### src/rtl/alu_issue_pkg.sv
// Shared ALU definitions: ALUOp codes and the issue FSM state encoding.
// Imported by the issue controller and by the ALU itself.
package alu_issue_pkg;

  typedef enum logic [2:0] {
    ALU_AND = 3'b000,
    ALU_OR  = 3'b001,
    ALU_XOR = 3'b010,
    ALU_NOR = 3'b011,
    ALU_SLT = 3'b100,
    ALU_ADD = 3'b101,
    ALU_SUB = 3'b110,
    ALU_MOD = 3'b111
  } alu_op_e;

  typedef enum logic [1:0] {
    ST_IDLE = 2'd0,
    ST_EXEC = 2'd1,
    ST_RESP = 2'd2
  } issue_state_e;

endpackage

### src/rtl/alu_issue_sat_counter16.sv
// sat_counter16: 16-bit up-counter with synchronous clear, count enable and
// saturation at 16'hFFFF.
// Ports:
//   clk    - clock, rising edge
//   reset  - synchronous active-low reset (count -> 0)
//   clear  - synchronous clear (count -> 0), wins over enable
//   enable - increment by one, holding at 16'hFFFF
//   count  - registered count value
module sat_counter16 (
  input  logic        clk,
  input  logic        reset,
  input  logic        clear,
  input  logic        enable,
  output logic [15:0] count
);

  always_ff @(posedge clk) begin
    if (!reset) begin
      count <= 16'd0;
    end else if (clear) begin
      count <= 16'd0;
    end else if (enable && (count != 16'hFFFF)) begin
      count <= count + 16'd1;
    end
  end

endmodule

### src/rtl/alu_issue.sv
// alu_issue: issues one request at a time to a multi-cycle ALU, waits for its
// result-valid flag (with divide-by-zero and timeout aborts) and holds the
// response until the consumer takes it.
// Ports:
//   clk, reset                  - clock; synchronous active-low reset
//   req_valid/req_ready         - request handshake
//   req_op, req_a, req_b, req_tag - request ALUOp, operands, caller tag
//   alu_op, alu_a, alu_b        - registered drive to the ALU
//   alu_result, alu_c, alu_we   - ALU result, carry-out, result-valid
//   rsp_valid/rsp_ready         - response handshake
//   rsp_result, rsp_carry, rsp_err, rsp_tag, rsp_cycles - response payload
//
// state   | meaning
// --------+--------------------------------------------------------------
// ST_IDLE | ready for a request, ALU inputs parked at zero
// ST_EXEC | operands held on the ALU, counting cycles until done/abort
// ST_RESP | response valid and frozen until rsp_ready, ALUOp parked at AND
module alu_issue
  import alu_issue_pkg::*;
#(
  parameter logic [15:0] MAX_CYCLES = 16'hFFFF
) (
  input  logic        clk,
  input  logic        reset,
  input  logic        req_valid,
  output logic        req_ready,
  input  logic [2:0]  req_op,
  input  logic [31:0] req_a,
  input  logic [31:0] req_b,
  input  logic [3:0]  req_tag,
  output logic [2:0]  alu_op,
  output logic [31:0] alu_a,
  output logic [31:0] alu_b,
  input  logic [31:0] alu_result,
  input  logic        alu_c,
  input  logic        alu_we,
  output logic        rsp_valid,
  input  logic        rsp_ready,
  output logic [31:0] rsp_result,
  output logic        rsp_carry,
  output logic        rsp_err,
  output logic [3:0]  rsp_tag,
  output logic [15:0] rsp_cycles
);

  issue_state_e state;
  logic [3:0]   tag_q;
  logic [15:0]  cnt_q;
  logic [15:0]  exec_cycles;
  logic         accept;
  logic         mod_by_zero;

  assign accept = (state == ST_IDLE) && req_valid;

  // The counter is cleared on accept and advances at the end of each EXEC
  // cycle, so the number of the current EXEC cycle is one ahead of it.
  assign exec_cycles = (cnt_q == 16'hFFFF) ? cnt_q : cnt_q + 16'd1;

  // alu_op/alu_b are the latched operands while in EXEC.
  assign mod_by_zero = (alu_op == ALU_MOD) && (alu_b == 32'd0);

  sat_counter16 u_cycle_cnt (
    .clk    (clk),
    .reset  (reset),
    .clear  (accept),
    .enable (state == ST_EXEC),
    .count  (cnt_q)
  );

  always_ff @(posedge clk) begin
    if (!reset) begin
      state      <= ST_IDLE;
      req_ready  <= 1'b1;
      alu_op     <= ALU_AND;
      alu_a      <= 32'd0;
      alu_b      <= 32'd0;
      tag_q      <= 4'd0;
      rsp_valid  <= 1'b0;
      rsp_result <= 32'd0;
      rsp_carry  <= 1'b0;
      rsp_err    <= 1'b0;
      rsp_tag    <= 4'd0;
      rsp_cycles <= 16'd0;
    end else begin
      case (state)
        ST_IDLE: begin
          if (req_valid) begin
            alu_op    <= req_op;
            alu_a     <= req_a;
            alu_b     <= req_b;
            tag_q     <= req_tag;
            req_ready <= 1'b0;
            state     <= ST_EXEC;
          end
        end

        ST_EXEC: begin
          if (mod_by_zero || alu_we || (exec_cycles == MAX_CYCLES)) begin
            // Divide-by-zero is known from the latched operands and is
            // reported before the ALU's flag is even looked at; a real
            // result on the limit cycle still beats the timeout.
            if (!mod_by_zero && alu_we) begin
              rsp_result <= alu_result;
              rsp_carry  <= alu_c;
              rsp_err    <= 1'b0;
              rsp_cycles <= exec_cycles;
            end else begin
              rsp_result <= 32'd0;
              rsp_carry  <= 1'b0;
              rsp_err    <= 1'b1;
              rsp_cycles <= mod_by_zero ? exec_cycles : MAX_CYCLES;
            end
            rsp_tag   <= tag_q;
            rsp_valid <= 1'b1;
            // Dropping ALUOp to AND releases MOD so the mod unit re-arms.
            alu_op    <= ALU_AND;
            alu_a     <= 32'd0;
            alu_b     <= 32'd0;
            state     <= ST_RESP;
          end
        end

        ST_RESP: begin
          if (rsp_ready) begin
            rsp_valid <= 1'b0;
            req_ready <= 1'b1;
            state     <= ST_IDLE;
          end
        end

        default: begin
          state     <= ST_IDLE;
          req_ready <= 1'b1;
          rsp_valid <= 1'b0;
          alu_op    <= ALU_AND;
        end
      endcase
    end
  end

endmodule

### config.mk
export PLATFORM = ihp-sg13g2
export DESIGN_NAME = alu_issue
export DESIGN_NICKNAME = d
export VERILOG_FILES = /design/src/rtl/alu_issue_pkg.sv /design/src/rtl/alu_issue_sat_counter16.sv /design/src/rtl/alu_issue.sv
export SDC_FILE = /design/constraint.sdc
export NUM_CORES = 1
export LEC_CHECK = 0
export ABC_CLOCK_PERIOD_IN_PS = 2200
export BUFFER_PORTS_ARGS = -buffer_cell sg13g2_buf_2
export CELL_PAD_IN_SITES_DETAIL_PLACEMENT = 0
export CELL_PAD_IN_SITES_GLOBAL_PLACEMENT = 1
export CORE_ASPECT_RATIO = 0.75
export CORE_UTILIZATION = 35
export CTS_CLUSTER_DIAMETER = 200
export DETAILED_ROUTE_END_ITERATION = 6
export GPL_TIMING_DRIVEN = 0
export PLACE_DENSITY_LB_ADDON = 0.2
export RECOVER_POWER = 100
export REMOVE_ABC_BUFFERS = 1
export SETUP_SLACK_MARGIN = 0.2
export SYNTH_ARGS = -nofsm -noshare
export SYNTH_HDL_FRONTEND = slang
export SYNTH_SLANG_ARGS = --single-unit
### constraint.sdc
create_clock -name clk -period 2.2 [get_ports clk]
set_input_delay 0.44 -clock clk [delete_from_list [all_inputs] [get_ports clk]]
set_output_delay 0.44 -clock clk [all_outputs]
set_load 0.01 [all_outputs]
* After elaboration in Yosys (flattened, before gate mapping) *
Cells that the tools add are included.

storage, ports and cells
  register bits after elaboration = 145
  input bits = 109
  output and inout bits = 123
  word-level logic and storage cells = 69

operators by class
  add/subtract/negate cells = 1
  eq/ne operators = 9
  mux-type cells = 24
  bitwise logic cells = 4
  reductions and logical operators = 18

operators with widths
  kind                                                             count
  32-bit 2-to-1 mux                                                4
  32-bit one-hot mux with 2 select lines                           2
  16-bit 2-to-1 mux                                                3
  16-bit == test, second input constant                            2
  32-bit logical NOT                                               1
  16-bit by 1-bit adder with 16-bit output, second input constant  1
  16-bit inequality test, second input constant                    1
  3-bit AND reduction                                              5
  3-bit one-hot mux with 3 select lines                            1
  1-bit 2-to-1 mux                                                 6
  2-bit 2-to-1 mux                                                 3
  3-bit 2-to-1 mux                                                 2
  2-bit inequality test, second input constant                     3
  1-bit one-hot mux with 3 select lines                            2
  2-bit one-hot mux with 3 select lines                            1
  1-bit logical AND                                                4
  1-bit inverter                                                   4
  2-bit AND reduction                                              2
  3-bit == test, second input constant                             1
  2-bit by 1-bit == test with 1-bit output, second input constant  1
  2-bit == test, second input constant                             1
  2-bit logical NOT                                                1
  1-bit logical OR                                                 2
  2-bit nonzero test                                               1
  2 further kinds                                                  2

* Logic depth before layout (Yosys ltp) *
Gate-level depths: netlist of the first run.

  word-level depth = 6
  depth in mapped cells = 9

* Hierarchy *
A second synthesis of the first run with hierarchy kept.

unflattened totals
  cells, all modules = 717
  area, all modules = 12782.4 um^2

modules (own cells, without submodules)
  module         times used  cells an instance  area an instance (um^2)  sequential area each (um^2)
  alu_issue      1           622                11203.9                  6319.6
  sat_counter16  1           95                 1578.5                   783.8

* Least setup slack after synthesis of the first run *
Ideal clock, no wire load.

  kind = register to register
  from = register alu_b[13]
  to = register rsp_cycles[12]
  setup time = 0.138 ns
  data arrival time = 1.176 ns
  required time = 2.062 ns
  slack = 0.886 ns
  stages on the path, launching flop included = 9
  path buffers = 3
  clock period less this slack = 1.314 ns
  cell sequence = dfrbpq_1 > nor4_1 > nand4_1 > or4_1 > buf_4 > a21o_1 > buf_8 > buf_16 > a221oi_1

on the way
  longest elaborated chain between the ends = 5

ends and longest elaborated chain
  element                                                   line                               RTL
  start, declared                                           alu_issue.sv:33                    output logic [31:0] alu_b,
  start signal, assigned                                    alu_issue.sv:90                    alu_b <= req_b;
  32-bit logical NOT *                                      alu_issue.sv:60                    assign mod_by_zero = (alu_op == ALU_MOD) && (alu_b == 32'd0);
  1-bit logical AND *                                       alu_issue.sv:60
  1-bit logical NOT or 1-bit logical OR (tied branches)     alu_issue.sv:102, alu_issue.sv:98
  1-bit logical AND or 1-bit logical OR (tied branches)     alu_issue.sv:102, alu_issue.sv:98
  16-bit 2-to-1 mux or 2-bit AND reduction (tied branches)  --
  end signal, assigned                                      alu_issue.sv:106                   rsp_cycles <= exec_cycles;
  end signal, assigned                                      alu_issue.sv:111                   rsp_cycles <= mod_by_zero ? exec_cycles : MAX_CYCLES;
  end, declared                                             alu_issue.sv:43                    output logic [15:0] rsp_cycles

Mark *: on every way between the ends. The rest lies on a longest branch, timed or not.
A chain may end at the register's enable or synchronous reset.

* Worst setup path in the final report of the first run *
  from = register alu_b[17]
  to = register alu_a[13]

on the way
  longest elaborated chain between the ends = 6

ends and longest elaborated chain
  element                                 line             RTL
  32-bit logical NOT                      alu_issue.sv:60
  1-bit logical AND                       alu_issue.sv:60
  1-bit logical OR (2 in a row)           alu_issue.sv:98  if (mod_by_zero || alu_we || (exec_cycles == MAX_CYCLES)) begin
  2-bit inequality test (no source line)  --
  3-bit AND reduction (no source line)    --
  end signal, assigned                    alu_issue.sv:89  alu_a <= req_a;
  end, declared                           alu_issue.sv:32  output logic [31:0] alu_a,

No other way between the ends.

==> results of run 1 <==
-- flip-flops by register name, summed over array words and instances (netlist names) --
name,flops
rsp_cycles,16
req_ready,1
rsp_carry,1
rsp_result,32
state,2
alu_op,3
u_cycle_cnt.count,16
rsp_valid,1
tag_q,4
rsp_tag,4
alu_a,32
alu_b,32
rsp_err,1
-- final timing paths --
kind                                  to  slack [ns]
min                alu_b[8]$_SDFFE_PN0P_        0.23
min reg2reg  rsp_result[24]$_SDFFE_PN0P_        0.29
max               alu_a[13]$_SDFFE_PN0P_        0.27
max reg2reg       alu_a[13]$_SDFFE_PN0P_        0.27
-- critical path, delay by kind of cell (launching register included) --
family | cells | cell delay [ns]
buf+inv | 4 | 0.75
flops | 1 | 0.19
compound gates | 2 | 0.24
simple gates | 3 | 0.61
-- metrics by stage --
| step | std cells | setup TNS (ns) | total power, mW | hold WS [ns] |
|---|---|---|---|---|
| floorplan | 790 | -39.62 | 4.00 | 0.277 |
| global placement | 1021 | -246.20 | 4.28 | 0.282 |
| detailed placement | 1123 | -7.57 | 4.32 | 0.286 |
| CTS | 1187 | 0 | 7.48 | 0.203 |
| global route | 1189 | 0 | 7.65 | 0.199 |
| finish | 1189 | 0 | 7.42 | 0.234 |
-- cell usage in the layout (no fill, tap or decap), types with 17 or more instances in the layout --
cell type,synthesis,routed
a21oi_1,19,20
a221oi_1,17,17
buf_1,48,214
buf_2,11,121
buf_8,17,33
dfrbpq_1,145,145
inv_1,24,39
nand2_1,52,52
nand3_1,170,170
o21ai_1,109,109
tiehi,1,145
-- repair_timing --
| action | 4_1_cts | 5_1_grt |
|---|---|---|
| setup buffers | 0 | 2 |
| resized for setup | 14 | 8 |
| pin swaps | 0 | 1 |
| setup endpoints to repair | 75 | 77 |
-- routing by layer --
metal / GRT usage / wire (um)
Metal5: 0 / 0
Metal4: 0 / 130
Metal3: 0.156 / 16900
Metal2: 0.192 / 16800
-- power by group through the flow --
stage | clock network [mW] | logic [mW] | registers, mW
after global routing | 3.31 | 0.541 | 3.80
after global placement | 0 | 0.466 | 3.81
after floorplan | 0 | 0.171 | 3.83
after detailed placement | 0 | 0.506 | 3.82
final | 3.14 | 0.484 | 3.79
after CTS | 3.18 | 0.511 | 3.79
-- area by class of cell --
cell class	count	area (um2)
tie cells	145	1050
repair buffers	335	2650
multi-input cells	476	4620
fillers	2232	18700
inverters	24	131
clock inverters	15	81.6
flip-flops and latches	145	7100
clock buffers	49	1500
-- synthesized netlist by cell type, types with 4 or more instances --
| cell | number | area, um2 |
|---|---|---|
| a21oi_1 | 19 | 172 |
| a221oi_1 | 17 | 247 |
| and2_1 | 12 | 109 |
| and4_1 | 7 | 102 |
| buf_1 | 48 | 348 |
| buf_2 | 11 | 99.8 |
| buf_8 | 17 | 401 |
| dfrbpq_1 | 145 | 7100 |
| inv_1 | 24 | 131 |
| mux2_1 | 4 | 72.6 |
| nand2_1 | 52 | 377 |
| nand3_1 | 170 | 1540 |
| nand3b_1 | 5 | 63.5 |
| nand4_1 | 10 | 109 |
| nor2_1 | 13 | 94.3 |
| nor4_1 | 9 | 98.0 |
| o21ai_1 | 109 | 989 |
| or3_1 | 10 | 127 |
| xnor2_1 | 9 | 131 |
| xor2_1 | 8 | 116 |
-- cell families after synthesis --
kind of cell           count (synthesis)  synth area share
AND/OR/NAND/NOR                      304             0.219
other                                  1          0.000567
multiplexers                           4           0.00567
XOR/XNOR                              17            0.0193
flip-flops                           145             0.555
buffers and inverters                104            0.0835
AO/OA/AOI/OAI                        151             0.116
==> summary.txt, run 1 <==
Outcome
  • Status: complete, but fails checks
  • Violated checks: fanout limit

Power
  • Logic pwr share: 0.065
  • Largest vdd supply drop: 13.1 mV
  • Clock network power share: 0.424
  • Leak pwr: around 1200 nW
  • Flop pwr share: 0.511
  • Pwr Density: around 430 nW/um2
  • Int Pwr: around 6 mW
  • P_sw: 1.33 mW
  • Sw frac: 0.179

Global route
  • Largest net degree at the start of global routing: 17
  • First-pass GRT wire length: 49.9 mm
  • Initial antenna violation count: 0
  • GRT Util Overall: 0.0861
  • Gr ovfl total: 0
  • Vias in the first global route: slightly below 7000

Timing
  • Worst Max-Slew Pin Slew: between 0.2 and 0.3 ns
  • Clk_skew: 0.00731 ns
  • Final Cycle Share: 0.875
  • Final min period: between 1.5 and 2 ns
  • Max-slew violations: 0
  • Max-fanout violation count: 1
  • Max transition margin: 0.897
  • PnR worst setup slack: 0.274 ns
  • RSZ-0062 raised after global routing: no
  • Hold Vio Cnt, Final: 0
  • Count of final setup violators: 0
  • F_max: ~520 MHz

Worst hold path
  • Hold Path Stages: 3
  • Min-Delay Startpoint: req_b[8]
  • Hold WC Path Type: in -> reg

Die
  • FP Rows: 43
  • Starting Density: 0.357
  • Die W: 256 um
  • Top Ports: approximately 230
  • Core Footprint: 35800 um2
  • Die H: approximately 200 um
  • Die area: 51300 um2
  • Tapcells: 0

Place
  • Setup WS pre-CTS: -0.384 ns
  • PortBufs: around 230
  • Post-DP Area: approximately 16000 um2
  • Routability cong.: around 0.56
  • DP Wirelength: around 27 mm

Synth
  • YS warnings: 1
  • Sequential area share after synthesis: 0.555
  • Post-Syn Area: 12800 um2
  • Synthesized area per cell: around 18 um2
  • Yosys reg bits: ~150
  • Top FF cell, synth: dfrbpq_1
  • Synth cell types: 35
  • Cells after Synth: roughly 730

Route
  • Routed WL per cell: between 20 and 30 um
  • Vias per cell: 5.34
  • DRC violations left: 0
  • DRT antenna net count: 0
  • First-pass DRT Iterations: 4
  • DRT Wirelength: 33.8 mm
  • Via count: 6347
  • 1st-iter DRT viols: about 260

Critical path
  • Critical path's most frequent cell: buf_1
  • Cell with the largest stage delay on the worst path: or4_1
  • CP Class: reg -> reg
  • Cell Chain, Critical Path: nor4_1 -> nand4_1 -> or4_1 -> buf_1 -> a21oi_2 -> buf_1 -> buf_2 -> buf_1 -> o21ai_1
  • R2R depth: 9
  • Data arrival time of the critical path: around 2.2 ns
  • Max incr delay on CP: ~0.23 ns
  • RR Startpoint: alu_b[17]$_SDFFE_PN0P_
  • Critical Path RT: approximately 2.4 ns
  • Worst Setup End Kind: flip-flop
  • CP Launch Point: alu_b[17]$_SDFFE_PN0P_
  • Critical path fanouts, max: 8
  • Critical Path Source Type: flip-flop

Layout
  • Share of layout cells above drive strength 1: 0.151
  • Final Util: 0.479
  • Ant. Diodes: 0
  • Fin nets: around 1300
  • Design area: between 15000 and 20000 um2
  • Syn-to-layout area delta: 34.0%

Clock tree
  • Clock Path Buffers: 3
  • Worst skew pair latency: ~0.37 ns
  • Worst-path clk slew: approximately 0.030 ns
  • Hold buffers post-CTS: 0
  • CTS tree: built
  • Clock root cell: buf_8
  • CTS Sinks: 145
  • CTS H-tree depth: 5
  • Num CTS Buffers: between 40 and 50

Flow run
  • Max-capacitance violation count: 0
Note: power is estimated with default switching activity, not from simulation.
==> run 2, diff against run 1 <==
--- a/config.mk
+++ b/config.mk
@@ -14,10 +14,11 @@
 export CTS_CLUSTER_DIAMETER = 200
 export DETAILED_ROUTE_END_ITERATION = 6
 export GPL_TIMING_DRIVEN = 0
+export MAX_ROUTING_LAYER = Metal4
 export PLACE_DENSITY_LB_ADDON = 0.2
 export RECOVER_POWER = 100
 export REMOVE_ABC_BUFFERS = 1
-export SETUP_SLACK_MARGIN = 0.2
+export SETUP_SLACK_MARGIN = 0.02
 export SYNTH_ARGS = -nofsm -noshare
 export SYNTH_HDL_FRONTEND = slang
 export SYNTH_SLANG_ARGS = --single-unit
==> run 2 against run 1 <==
The flow still finishes with violations (fanout limit). Wire length shrank 0.22%. Combinational power is essentially flat. Worst hold slack lost 0.0017 ns. Global-route usage grew 3.3 points. Cell count shrank 0.25%. Sequential cell count is the same. Power is essentially flat. Final area shrank 0.19%. Sequential share of layout area grew 0.079 points. Register-to-register slack lost 0.06 ns. Sequential power is essentially flat. Largest power group unchanged.
==> summary.txt, run 2 (synthesized netlist as in run 1, its figures left out) <==
Outcome
  • Status: complete, but fails checks
  • Violated checks: fanout limit

Die
  • Die H: 201 um (unchanged)
  • Die W: 256 um (unchanged)
  • Top Ports: 232 (unchanged)
  • Starting Density: 0.357 (unchanged)
  • FP Rows: 43 (unchanged)
  • Tapcells: 0 (unchanged)
  • Core Footprint: 35800 um2 (unchanged)
  • Die area: 51300 um2 (unchanged)

Global route
  • Vias in the first global route: 6944 (+0.58%)
  • Largest net degree at the start of global routing: 17 (unchanged)
  • First-pass GRT wire length: 49.9 mm (about the same)
  • GRT Util Overall: 0.119 (+0.0332)
  • Gr ovfl total: 0 (unchanged)
  • Initial antenna violation count: 0 (unchanged)

Timing
  • Max-slew violations: 0 (unchanged)
  • F_max: 503 MHz (-3.2%)
  • RSZ-0062 raised after global routing: no
  • Final Cycle Share: 0.904 (+0.0290)
  • Setup TNS: 0 ns (unchanged)
  • Hold Vio Cnt, Final: 0 (unchanged)
  • PnR worst setup slack: 0.211 ns (-0.0639 ns)
  • Count of final setup violators: 0 (unchanged)
  • Max-fanout violation count: 1 (unchanged)
  • Worst Max-Slew Pin Slew: 0.258 ns (-0.00125 ns)
  • Max transition margin: 0.897 (about the same)
  • Clk_skew: 0.00671 ns (-0.000596 ns)
  • Minimum hold slack: 0.233 ns (-0.00173 ns)
  • Final min period: 1.99 ns (+0.0639 ns)

Clock tree
  • Clock root cell: buf_8
  • CTS Sinks: 145 (unchanged)
  • Worst-path clk slew: 0.03 ns (about the same)
  • Num CTS Buffers: 49 (unchanged)
  • Worst skew pair latency: 0.37 ns (about the same)
  • CTS H-tree depth: 5 (unchanged)
  • CTS tree: built
  • Clock Path Buffers: 3 (unchanged)
  • # Post-CTS Setup Buffers: 0 (unchanged)

Critical path
  • Critical Path Source Type: flip-flop
  • Critical Path RT: 2.45 ns (about the same)
  • RR Startpoint: alu_b[17]$_SDFFE_PN0P_
  • Worst Setup End Kind: flip-flop
  • R2R depth: 9 (unchanged)
  • Data arrival time of the critical path: 2.23 ns (+0.07 ns)
  • Critical path fanouts, max: 8 (unchanged)
  • Worst R2R Setup Slack: 0.21 ns (-0.06 ns)
  • CP Class: reg -> reg
  • Reg2reg end: alu_a[12]$_SDFFE_PN0P_

Layout
  • Final Util: 0.478 (-0.000912)
  • Syn-to-layout area delta: 33.7%
  • Multi-input logic area: 4610 um2 (-0.16%)
  • Design area: 17100 um2 (-0.19%)
  • Fin nets: 1282 (-0.23%)
  • Regs by FF count: alu_a: 32 flops, alu_b: 32 flops, rsp_result: 32 flops
  • FF/Latch Area: 7100 um2 (unchanged)
  • Filler cell count: 2229 (-0.13%)
  • Most frequent cells in the layout: 213 x buf_1, 170 x nand3_1, 145 x dfrbpq_1, 145 x tiehi, 119 x buf_2
  • Share of layout cells above drive strength 1: 0.148 (-0.00215)
  • Final Non-Filler Cells: 1186 (-0.25%)
  • Ant. Diodes: 0 (unchanged)
  • Commonest non-fill, non-tap cell in the layout: buf_1

Route
  • First-pass DRT Iterations: 4 (unchanged)
  • Wl on Metal2: 16.7 mm (-0.35%)
  • DRC violations left: 0 (unchanged)
  • DRT antenna net count: 0 (unchanged)
  • 1st-iter DRT viols: 262 (+1.9%)
  • DRT Wirelength: 33.7 mm (-0.22%)
  • Vias per cell: 5.42 (+1.6%)
  • Routed Metal4 length: 113 um (-13%)
  • Via count: 6431 (+1.3%)
  • Metal3 Wirelength: 16.9 mm (about the same)
  • Routed WL per cell: 28.4 um (about the same)

Flow run
  • Max-capacitance violation count: 0 (unchanged)

Worst hold path
  • Hold WC Path Type: in -> reg
  • Min-Delay Startpoint: req_b[8]
  • Hold Path Stages: 3 (unchanged)
  • Endpoint, Worst Hold: alu_b[8]$_SDFFE_PN0P_

Power
  • Largest vdd supply drop: 13.1 mV (about the same)
  • Pwr Density: 433 nW/um2 (+0.16%)
  • Final total power: 7.41 mW (about the same)
  • Leak pwr: 1240 nW (+0.21%)

Place
  • DP Wirelength: 26.9 mm (unchanged)
  • PortBufs: 231 (unchanged)
  • Post-DP Area: 15700 um2 (unchanged)
  • DP Cell Count: 1123 (unchanged)
  • Routability cong.: 0.703 (+25%)
  • Setup WS pre-CTS: -0.384 ns (unchanged)
## run 2: changes by cell type in the layout (fill, tap and decap cells not counted), sizes merged
cell / before / now
buf: 384 / 381
## run 2: cell type report
type	instances	area share
Sequential cell	145	0.415
Multi-Input combinational cell	476	0.270
Timing Repair Buffer	332	0.153
Clock buffer	49	0.0879
Tie cell	145	0.0615
Inverter	24	0.00763
Clock inverter	15	0.00477
## run 2: worst max-delay path, stage by stage, from the launching register on
cell,delay [ns]
dfrbpq_1,0.19
nor4_1,0.20
nand4_1,0.18
or4_1,0.31
buf_1,0.20
a21oi_2,0.14
buf_1,0.21
buf_2,0.19
buf_2,0.17
o21ai_1,0.09
## run 2: what timing repair did
action	in CTS	in global routing
resized for setup	3	9
setup endpoints to repair	23	60
pin swaps	0	0
hold buffers	0	0
## run 2: worst max path at each step
stage	slack, ns	depth (start not counted)	to	start
finish	0.21	9	alu_a[12]$_SDFFE_PN0P_	alu_b[17]$_SDFFE_PN0P_
global placement	-2.20	5	rsp_result[27]$_SDFFE_PN0P_	reset
detailed placement	-0.38	13	alu_op[0]$_SDFFE_PN0P_	reset
CTS	0.04	9	alu_a[12]$_SDFFE_PN0P_	alu_b[29]$_SDFFE_PN0P_
global route	0.05	8	rsp_tag[1]$_SDFFE_PN0P_	alu_b[17]$_SDFFE_PN0P_
floorplan	-0.51	5	rsp_tag[0]$_SDFFE_PN0P_	alu_b[13]$_SDFFE_PN0P_
## run 2: per-layer routing
metal,GRT usage,share of wire,vias up
Metal1,-,-,3446
Metal2,0.192,0.50,2943
Metal3,0.155,0.50,42
Metal4,0,0.0034,0
Metal5,-,0,-
## run 2: where the power goes
part	switching [mW]	internal, mW	total, mW
sequential	0.0507	3.74	3.79
combinational	0.308	0.175	0.482
clock	0.967	2.17	3.14
total	1.33	6.09	7.41
